`src/rtl/tug_input_conditioner.sv`:
```
// Two-key synchronise/debounce/edge-detect with tie cancel; press pulse and held rise on edge DEBOUNCE_CYCLES+2.
// No backpressure: outputs are free-running registered pulses/levels.
module tug_input_conditioner #(
    parameter int DEBOUNCE_CYCLES = 4,
    parameter bit ACTIVE_LOW      = 1'b1
) (
    input  logic clk,
    input  logic Reset,
    input  logic keyL_raw,
    input  logic keyR_raw,
    output logic leftButton,
    output logic rightButton,
    output logic leftHeld,
    output logic rightHeld
);
    localparam int CW = $clog2(DEBOUNCE_CYCLES + 1);
    localparam logic [CW-1:0] CNT_MAX = CW'(DEBOUNCE_CYCLES);
    localparam logic REL_LVL = ACTIVE_LOW;

    typedef enum logic [1:0] {
        RELEASED     = 2'd0,
        PRESS_PEND   = 2'd1,
        PRESSED      = 2'd2,
        RELEASE_PEND = 2'd3
    } state_t;

    // index 0 = left channel, index 1 = right channel
    logic [1:0] sync1, sync2, synced;
    state_t     state_q [2];
    state_t     state_d [2];
    logic [CW-1:0] cnt_q [2];
    logic [CW-1:0] cnt_d [2];
    logic [1:0] ev;
    logic [1:0] held_d;

    always_ff @(posedge clk) begin
        if (Reset) begin
            sync1 <= {2{REL_LVL}};
            sync2 <= {2{REL_LVL}};
        end else begin
            sync1 <= {keyR_raw, keyL_raw};
            sync2 <= sync1;
        end
    end

    assign synced = ACTIVE_LOW ? ~sync2 : sync2;

    always_ff @(posedge clk) begin
        for (int i = 0; i < 2; i++) begin
            if (Reset) begin
                state_q[i] <= RELEASED;
                cnt_q[i]   <= '0;
            end else begin
                state_q[i] <= state_d[i];
                cnt_q[i]   <= cnt_d[i];
            end
        end
    end

    always_comb begin
        for (int i = 0; i < 2; i++) begin
            state_d[i] = state_q[i];
            cnt_d[i]   = cnt_q[i];
            ev[i]      = 1'b0;
            case (state_q[i])
                RELEASED: begin
                    if (synced[i]) begin
                        if (DEBOUNCE_CYCLES == 1) begin
                            state_d[i] = PRESSED;
                            cnt_d[i]   = '0;
                            ev[i]      = 1'b1;
                        end else begin
                            state_d[i] = PRESS_PEND;
                            cnt_d[i]   = CW'(1);
                        end
                    end
                end
                PRESS_PEND: begin
                    if (!synced[i]) begin
                        state_d[i] = RELEASED;
                        cnt_d[i]   = '0;
                    end else if (cnt_q[i] + 1'b1 == CNT_MAX) begin
                        state_d[i] = PRESSED;
                        cnt_d[i]   = '0;
                        ev[i]      = 1'b1;
                    end else begin
                        cnt_d[i] = cnt_q[i] + 1'b1;
                    end
                end
                PRESSED: begin
                    if (!synced[i]) begin
                        if (DEBOUNCE_CYCLES == 1) begin
                            state_d[i] = RELEASED;
                            cnt_d[i]   = '0;
                        end else begin
                            state_d[i] = RELEASE_PEND;
                            cnt_d[i]   = CW'(1);
                        end
                    end
                end
                RELEASE_PEND: begin
                    if (synced[i]) begin
                        state_d[i] = PRESSED;
                        cnt_d[i]   = '0;
                    end else if (cnt_q[i] + 1'b1 == CNT_MAX) begin
                        state_d[i] = RELEASED;
                        cnt_d[i]   = '0;
                    end else begin
                        cnt_d[i] = cnt_q[i] + 1'b1;
                    end
                end
                default: begin
                    state_d[i] = RELEASED;
                    cnt_d[i]   = '0;
                end
            endcase
        end
    end

    always_comb begin
        for (int i = 0; i < 2; i++) begin
            held_d[i] = (state_d[i] == PRESSED) || (state_d[i] == RELEASE_PEND);
        end
    end

    // Held levels are registered from next-state so they rise on the same edge as the pulse.
    always_ff @(posedge clk) begin
        if (Reset) begin
            leftButton  <= 1'b0;
            rightButton <= 1'b0;
            leftHeld    <= 1'b0;
            rightHeld   <= 1'b0;
        end else begin
            leftButton  <= ev[0] & ~ev[1];
            rightButton <= ev[1] & ~ev[0];
            leftHeld    <= held_d[0];
            rightHeld   <= held_d[1];
        end
    end
endmodule

```
`config.mk`:
```
export PLATFORM = ihp-sg13g2
export DESIGN_NAME = tug_input_conditioner
export DESIGN_NICKNAME = d
export VERILOG_FILES = /design/src/rtl/tug_input_conditioner.sv
export SDC_FILE = /design/constraint.sdc
export NUM_CORES = 1
export LEC_CHECK = 0
export BUFFER_PORTS_ARGS = -buffer_cell sg13g2_buf_2
export CAP_MARGIN = 20
export CORE_AREA = 18 18 81 84
export CTS_CLUSTER_DIAMETER = 100
export DETAILED_ROUTE_END_ITERATION = 10
export DIE_AREA = 0 0 99 102
export PLACE_DENSITY = 0.49
export SETUP_SLACK_MARGIN = 0.3
export SLEW_MARGIN = 25
export SYNTH_ARGS = -nofsm -noshare
export SYNTH_HDL_FRONTEND = slang
export SYNTH_SLANG_ARGS = --single-unit
```
`constraint.sdc`:
```
create_clock -name clk -period 1.3 [get_ports clk]
set_input_delay 0 -clock clk [delete_from_list [all_inputs] [get_ports clk]]
set_output_delay 0 -clock clk [all_outputs]
set_load 0.02 [all_outputs]
```
### Yosys cells after proc, flatten, opt, wreduce, memory -nomap -nowiden

Memories as Yosys holds them, arrays and structs flattened.
Index checks and enable logic that the tools add are counted.

| operators by class | value |
|---|---|
| multiplexer cells | 39 |
| add/subtract/negate cells | 2 |
| equal/unequal tests | 12 |
| bitwise gates (word level) | 9 |
| reduce and logical (&&, ||, !) cells | 4 |

Operators with widths:

| cell | number |
|---|---|
| $mux 3 | 12 |
| $mux 2 | 14 |
| $pmux 3 s4 | 2 |
| $eq 2x2->1 const B | 8 |
| $pmux 2 s4 | 2 |
| $mux 1 | 9 |
| $add 3x1->3 const B | 2 |
| $eq 3x3->1 const B | 2 |
| $eq 2x1->1 const B | 2 |
| $logic_not 2->1 | 2 |
| $or 1x1->1 | 4 |
| $and 1x1->1 | 2 |
| $logic_or 1x1->1 | 2 |
| $not 1->1 | 2 |
| $not 2->2 | 1 |

| word-level totals | value |
|---|---|
| word-level logic and storage cells | 74 |
| output and inout port bits | 4 |
| register bits | 8 |
| memory bits (writable) | 10 |
| memories | 2 |

Memory list:

| name | words | width | rd ports | clocked after memory_dff | write ports | RTL line | source |
|---|---|---|---|---|---|---|---|
| cnt_q | 2 | 3 | 2 | 0 | 2 | 31 | `logic [CW-1:0] cnt_q [2];` |
| state_q | 2 | 2 | 2 | 0 | 2 | 29 | `state_t state_q [2];` |

### Longest topological paths before layout

Gate-level depths: netlist (run 1).

| depth | value |
|---|---|
| depth after elaboration | 7 |
| mapped depth | 4 |
| gate-level depth less buffers | 3 |

### Worst setup path before layout (run 1)

No wires, ideal clock.

| timing | value |
|---|---|
| path type | reg-to-reg |
| start | reg rightHeld (netlist name) |
| end | mem cnt_q[1][1] in the netlist's numbering |
| arrival time | 0.664 ns |
| clock period less this slack | 0.785 ns |
| buffers on the path | 0 |
| slack | 0.515 ns |
| stages on the path, launching flop included | 4 |
| cells stage by stage | dfrbpq_1 xor2_1 nor4_1 or3_1 |

RTL lines:

| item | RTL line |
|---|---|
| end, declared | 31 |

==> metrics.yaml, run 1 <==
outcome: "finished clean"
dr_wl_metal3_um: 823
p_leak_nw: 154
slowest_delay_ns: 0.36
setup_tns_ns: 0
rr_startpoint: "leftHeld$_SDFF_PP0_"
pre_cts_ws_ns: 0.513
final_cell_area_mm2: 0.00161
ys_seq_area_share_pct: 58.2
via_per_inst: 5.06
worst_r2r_endpoint: "cnt_q[0][2]$_SDFFE_PP0P_"
cap_violations: 0
num_rows: 17
layout.cells.non_filler: 103
layout.nets: 109
place.port_buffers: 7
core_area_mm2: 0.00401
drt-total-wl_um: 1830
fin_crit_sh_pct: 65.4
dp_cells: 95
setup.worst_path.end_class: "flip-flop"
setup_slack_ns: 0.450
critPathRequiredTime_ns: 1.36
clk_pin_slew_worst_paths_ns: 0.05
clock_path_buffers: 2
path_class: "in -> reg"
wl_metal2_um: 988
max-slew-margin-rel_pct: 90.0
fp.dieArea_mm2: 0.0101
vdd_drop_max_v: 0.00219
ys_ff_latch: 16
die_x_um: 99
drv_fanout: 0
worstSetupStartpointType: "input port"
grtUsageTotal_pct: 2.96
hold_viol_final: 0
worst_pin_slew_ns: 0.250
min_path_cells: 2
worst-r2r-setup-slack_ns: 0.49
yosysTopAreaCell: "dfrbpq_1"
synth_cell_type_count: 24
cts.htree.levels: 2
num_vias: 521
grt_pass1_wl_um: 3130
arrival_ns: 0.91
fin_skew_ns: 0.00552
area_growth_pct: 19.5
grt_pass1_vias: 560
dr_wl_metal4_um: 21
rsz0062_at_grt: "false"
highest_layer: "Metal4"
yosys-top-cells-area: "dfrbpq_1 (58%), a21oi_1 (3.4%), or3_1 (2.8%), nand2b_1 (2.7%), o21ai_1 (2.7%)"
grt-ovfl-total: 0
critPathSlowestCell: "dlygate4sd3_1"
antenna_cells: 0
clock.fmax_mhz: 1180
fp.dieH_um: 102
crit_family: "buffers and inverters"
cts_tree: "built"
hp-start: "cnt_q[0][2]$_SDFFE_PP0P_"
synth-main-ff-cell: "dfrbpq_1"
ctsRootBufferMaster: "buf_2"
critPathBufInv: 3
hp-class: "reg -> reg"
drt_iter0_drc: 61
ys_warn_count: 1
place.gp.congestion: 0.454
regArea_um2: 784
multi_input_area_um2: 510
numCtsBuffers: 5
crit_chain: "dlygate4sd3_1, buf_2, buf_1, nand2b_1, nor4_1, or3_1"
mostFrequentLayoutCells: "dfrbpq_1 (16), tiehi (16), buf_2 (12)"
reg2regPathDepth: 3
netlist_instances: 73
setup_viol: 0
grt_max_degree: 8
yosysTopAreaCellShare_pct: 58.2
start_util_pct: 33.6
p_per_area_mw_per_mm2: 548
nFillCells: 259
placed_area_mm2: 0.00152
cp_max_fo: 7
cts.sinks: 16
syn-cell-area_mm2: 0.00135
min_to: "cnt_q[0][2]$_SDFFE_PP0P_"
dpl.hpwl_um: 1360
clock_latency_ns: 0.18
ant_nets: 0
wire_per_inst_um: 17.8
first_pass_iters: 2
avgSynthCellArea_um2: 18.4
io_pins: 8
drive_above_1_share_pct: 15.5
antenna_found_initial: 0
slew_violations: 0
n_tap_cell: 0
drc: 0
post-route-min-period_ns: 0.850
worst reg2reg max path: cells and delay by family, from the launching register on:
kind	cells	stage delay (ns)
and+or+nand+nor	1	0.14
DFF	1	0.22
xor gates and xnor gates	1	0.24
AOI/OAI and AO/OA	1	0.09
what timing repair did:
item / 4_1_cts / 5_1_grt
endpoints found under the hold margin: 5 / 0
setup buffers: 0 / 0
resized for setup: 0 / 0
setup endpoints to repair: 0 / 0
hold buffers: 3 / 0
kinds of logic (layout without fill, tap and decap cells):
| kind of cell | count (synthesis) | count (layout) | share of synthesized area (%) |
|---|---|---|---|
| AND/OR/NAND/NOR | 36 | 36 | 27.2 |
| flip-flops | 16 | 16 | 58.2 |
| AO/OA/AOI/OAI | 9 | 9 | 6.06 |
| buffers and inverters | 7 | 22 | 3.37 |
| XOR/XNOR | 3 | 3 | 3.23 |
| other | 1 | 16 | 0.539 |
| multiplexers | 1 | 1 | 1.35 |
synthesized netlist by cell type, types with 2 or more instances:
master and number:
a21oi_1 5, buf_2 2, dfrbpq_1 16, inv_1 5, nand2_1 3, nand2_2 2
nand2b_1 4, nand3_1 3, nand4_1 2, nor2_1 4, nor2b_1 2, nor4_1 3
o21ai_1 4, or2_1 4, or3_1 3, or4_1 2, xnor2_1 2
layout make-up:
| cell class | instances | area share (%) |
|---|---|---|
| Sequential cell | 16 | 48.7 |
| Multi-Input combinational cell | 49 | 31.7 |
| Timing Repair Buffer | 12 | 7.89 |
| Tie cell | 16 | 7.22 |
| Clock buffer | 5 | 2.82 |
| Inverter | 5 | 1.69 |
power by group:
group          switching [mW]  internal [mW]  total [mW]
Sequential            0.00539          0.663       0.669
Combinational          0.0181         0.0166      0.0347
Clock                   0.102         0.0760       0.178
Total                   0.126          0.756       0.882
flip-flops by register name (all words and copies together), names as in the netlist:
name and count:
cnt_q 6, state_q 2, sync1 2, sync2 2, leftButton 1, leftHeld 1, rightButton 1, rightHeld 1
how the worst max path moves through the flow:
stage	slack, ns	start	end	cells past startpoint
finish	0.45	Reset	cnt_q[1][1]$_SDFFE_PP0P_	6
CTS	0.45	Reset	cnt_q[1][1]$_SDFFE_PP0P_	6
detailed placement	0.51	leftHeld$_SDFF_PP0_	cnt_q[0][2]$_SDFFE_PP0P_	3
global placement	0.51	rightHeld$_SDFF_PP0_	cnt_q[1][1]$_SDFFE_PP0P_	3
floorplan	0.51	rightHeld$_SDFF_PP0_	cnt_q[1][1]$_SDFFE_PP0P_	3
global route	0.40	Reset	cnt_q[1][1]$_SDFFE_PP0P_	6
per-layer routing:
layer   up-vias  track usage, %
Metal1      308               -
Metal2      209            6.96
Metal3        4            5.05
Metal4        0               0
Metal5        -               0
per-stage QoR:
stage / hold WS (ns) / power [mW] / utilization, %
6_report: 0.274 / 0.882 / 40.1
5_1_grt: 0.300 / 0.917 / 40.1
4_1_cts: 0.276 / 0.893 / 40.1
3_5_place_dp: 0.167 / 0.707 / 37.8
3_3_place_gp: 0.166 / 0.707 / 37.8
2_1_floorplan: 0.105 / 0.699 / -
No activity file was read; power rests on OpenSTA's default activity.
==> run 2, diff against run 1 <==
- ABC_AREA: default -> 1
- PLACE_DENSITY: 0.49 -> 0.48
- clock period: 1.3 -> 0.8 ns (I/O delays scaled with it)
==> metrics.yaml, run 2 <==
area_growth_pct: 36.9  # was 19.5%
io_pins: 8  # unchanged
post-route-min-period_ns: 0.687
slowest_delay_ns: 0.21  # was 0.36 ns
arrival_ns: 0.75  # was 0.91 ns
netlist_instances: 78  # was 73
postCtsHoldBufs: 2  # was 3
ys_seq_area_share_pct: 59.0  # was 58.2%
path_class: "reg -> reg"  # was in -> reg
fin_util_pct: 45.3  # was 40.1%
syn-cell-area_mm2: 0.00133  # was 0.00135 mm^2
hold_viol_final: 0  # unchanged
cts.htree.levels: 2  # unchanged
ys_ff_latch: 16  # unchanged
fin_crit_sh_pct: 85.9
die_x_um: 99  # unchanged
layout.nets: 129  # was 109
placed_area_mm2: 0.00152  # unchanged
dr_wl_metal3_um: 798  # was 823 um
path_common_cell: "nand2_2"
yosysTopAreaCell: "dfrbpq_1"  # unchanged
grt_pass1_vias: 544  # was 560
fp.dieArea_mm2: 0.0101  # unchanged
dpl.hpwl_um: 1250  # was 1360 um
place.port_buffers: 7  # unchanged
numCtsBuffers: 5  # unchanged
clock.fmax_mhz: 1460
num_vias: 552  # was 521
max-slew-margin-rel_pct: 95.1  # was 90.0%
drt-total-wl_um: 1860  # was 1830 um
fp.dieH_um: 102  # unchanged
dr_wl_metal4_um: 10  # was 21 um
setup.worst_path.end_class: "flip-flop"  # unchanged
cts_tree: "built"  # unchanged
grtUsageTotal_pct: 2.96  # unchanged
yosysMostFrequentCell: "dfrbpq_1"  # unchanged
core_area_mm2: 0.00401  # unchanged
wire_per_inst_um: 14.9  # was 17.8 um
drv_fanout: 0  # unchanged
yosysTopAreaCellShare_pct: 59.0  # was 58.2%
num_rows: 17  # unchanged
critPathSlowestCell: "dfrbpq_2"  # was dlygate4sd3_1
p_leak_nw: 146  # was 154 nW
cts.sinks: 16  # unchanged
critPathBufInv: 1  # was 3
start_util_pct: 33.1  # was 33.6%
grt_pass1_wl_um: 3000  # was 3130 um
ant_nets: 0  # unchanged
registers.top_by_ff_count: "cnt_q"  # unchanged
critPathRequiredTime_ns: 0.86  # was 1.36 ns
total_power_mw: 1.48  # was 0.882 mW
layout_commonest_cell: "tiehi"
wl_metal2_um: 1050  # was 988 um
cp_max_fo: 4  # was 7
grt-ovfl-total: 0  # unchanged
slew_violations: 0  # unchanged
antenna_cells: 0  # unchanged
cap_violations: 0  # unchanged
worst-r2r-setup-slack_ns: 0.11  # was 0.49 ns
largest_register_ffs: 6  # unchanged
mostFrequentLayoutCells: "tiehi (16), buf_1 (15), buf_2 (11)"  # was dfrbpq_1 (16), tiehi (16), buf_2 (12)
final_cell_area_mm2: 0.00182  # was 0.00161 mm^2
drc: 0  # unchanged
yosys-top-cells-area: "dfrbpq_1 (59%), nand2_2 (6.6%), nand2_1 (6.0%), nand2b_1 (5.5%), nor3_1 (4.1%)"  # was dfrbpq_1 (58%), a21oi_1 (3.4%), or3_1 (2.8%), nand2b_1 (2.7%), o21ai_1 (2.7%)
n_tap_cell: 0  # unchanged
setup_viol: 0  # unchanged
ys_warn_count: 1  # unchanged
via_per_inst: 4.42  # was 5.06
vdd_drop_max_v: 0.00855  # was 0.00219 V
first_pass_iters: 4  # was 2
drive_above_1_share_pct: 37.6  # was 15.5%
crit_chain: "inv_4, nand2_2, nand2_2, nand2_2, nand3_1, nor2b_1"  # was dlygate4sd3_1, buf_2, buf_1, nand2b_1, nor4_1, or3_1
drt_iter0_drc: 22  # was 61
synth-main-ff-cell: "dfrbpq_1"  # unchanged
outcome: "finished clean"  # unchanged
p_per_area_mw_per_mm2: 817  # was 548 mW/mm^2
worst_pin_slew_ns: 0.122  # was 0.250 ns
avgSynthCellArea_um2: 17.0  # was 18.4 um^2
clock_path_buffers: 2  # unchanged
clk_pin_slew_worst_paths_ns: 0.05  # about the same
hp-class: "in -> reg"  # was reg -> reg
rsz0062_at_grt: "true"  # was false
antenna_found_initial: 0  # unchanged
clock_latency_ns: 0.18  # about the same
worstSetupStartpointType: "flip-flop"  # was input port
synth_common_cells: "dfrbpq_1 (16), nand2_1 (11), nand2_2 (8), nand2b_1 (8), nor3_1 (6)"  # was dfrbpq_1 (16), a21oi_1 (5), inv_1 (5)
crit_family: "simple AND/OR/NAND/NOR gates"  # was buffers and inverters
synth_cell_type_count: 16  # was 24
fin_skew_ns: 0.00675  # was 0.00552 ns
ctsRootBufferMaster: "buf_2"  # unchanged
place.gp.congestion: 0.448  # was 0.454
grt_max_degree: 9  # was 8
setup_tns_ns: 0  # unchanged
-- run 2: cell count changes after synthesis, sizes merged, moves of 3 or more --
cell    previous run  this run
a21oi              5         1
inv                5         9
nand2              5        19
nand2b             4        10
nor2               4         7
nor3               1         6
nor4               4         0
o21ai              4         1
or2                5         0
or3                3         0
-- run 2: what timing repair did --
action,4_1_cts,5_1_grt
setup buffers,11,5
gates resized for setup,7,9
setup endpoints to repair,14,15
pin swaps,4,5
endpoints found under the hold margin,2,2
-- run 2: worst reg2reg max path: stages, from the launching register on --
cell and delay, ns:
dfrbpq_2 0.21, inv_4 0.03, nand2_2 0.04, nand2_2 0.07, nand2_2 0.04, nand3_1 0.10, nor2b_1 0.07
-- run 2: layout make-up --
class | instances | area (um^2)
fillers | 250 | 2190
flip-flops and latches | 16 | 800
multi-input cells | 52 | 501
repair buffers | 25 | 276
tie cells | 16 | 116
inverters | 9 | 65.3
clock buffers | 7 | 59.9
-- run 2: final timing paths --
check	start	depth (start not counted)	end
min reg2reg	sync1[0]$_SDFF_PP1_	1	sync2[0]$_SDFF_PP1_
max reg2reg	sync2[1]$_SDFF_PP1_	6	cnt_q[1][1]$_SDFFE_PP0P_
min	Reset	2	rightHeld$_SDFF_PP0_
max	sync2[1]$_SDFF_PP1_	6	cnt_q[1][1]$_SDFFE_PP0P_
-- run 2: kinds of logic after synthesis --
logic type      Yosys count  synth area share [%]
buf+inv                   9                  4.92
compound gates            2                  1.37
other cells               1                 0.546
simple gates             50                  34.2
flops                    16                  59.0
-- run 2: power by group --
group	switching, mW	internal, mW	total [mW]
combinational	0.0344	0.0300	0.0644
clock	0.179	0.151	0.330
sequential	0.00760	1.08	1.09
total	0.221	1.26	1.48
-- run 2: per-stage QoR --
stage	cells	setup WS [ns]	hold WS, ns
after floorplan	93	0.167	0.0527
after CTS	120	0.113	0.00697
after detailed placement	100	0.0942	0.160
after global routing	125	0.0610	-0.00471
final	125	0.113	0.0118
after global placement	100	0.0898	0.159
-- run 2: routing by layer --
layer | share of wire [%] | global-route usage [%] | up-vias
Metal3 | 43 | 4.91 | 6
Metal4 | 0.54 | 0 | 0
Metal1 | - | - | 328
Metal5 | 0 | 0 | -
Metal2 | 57 | 7.15 | 218
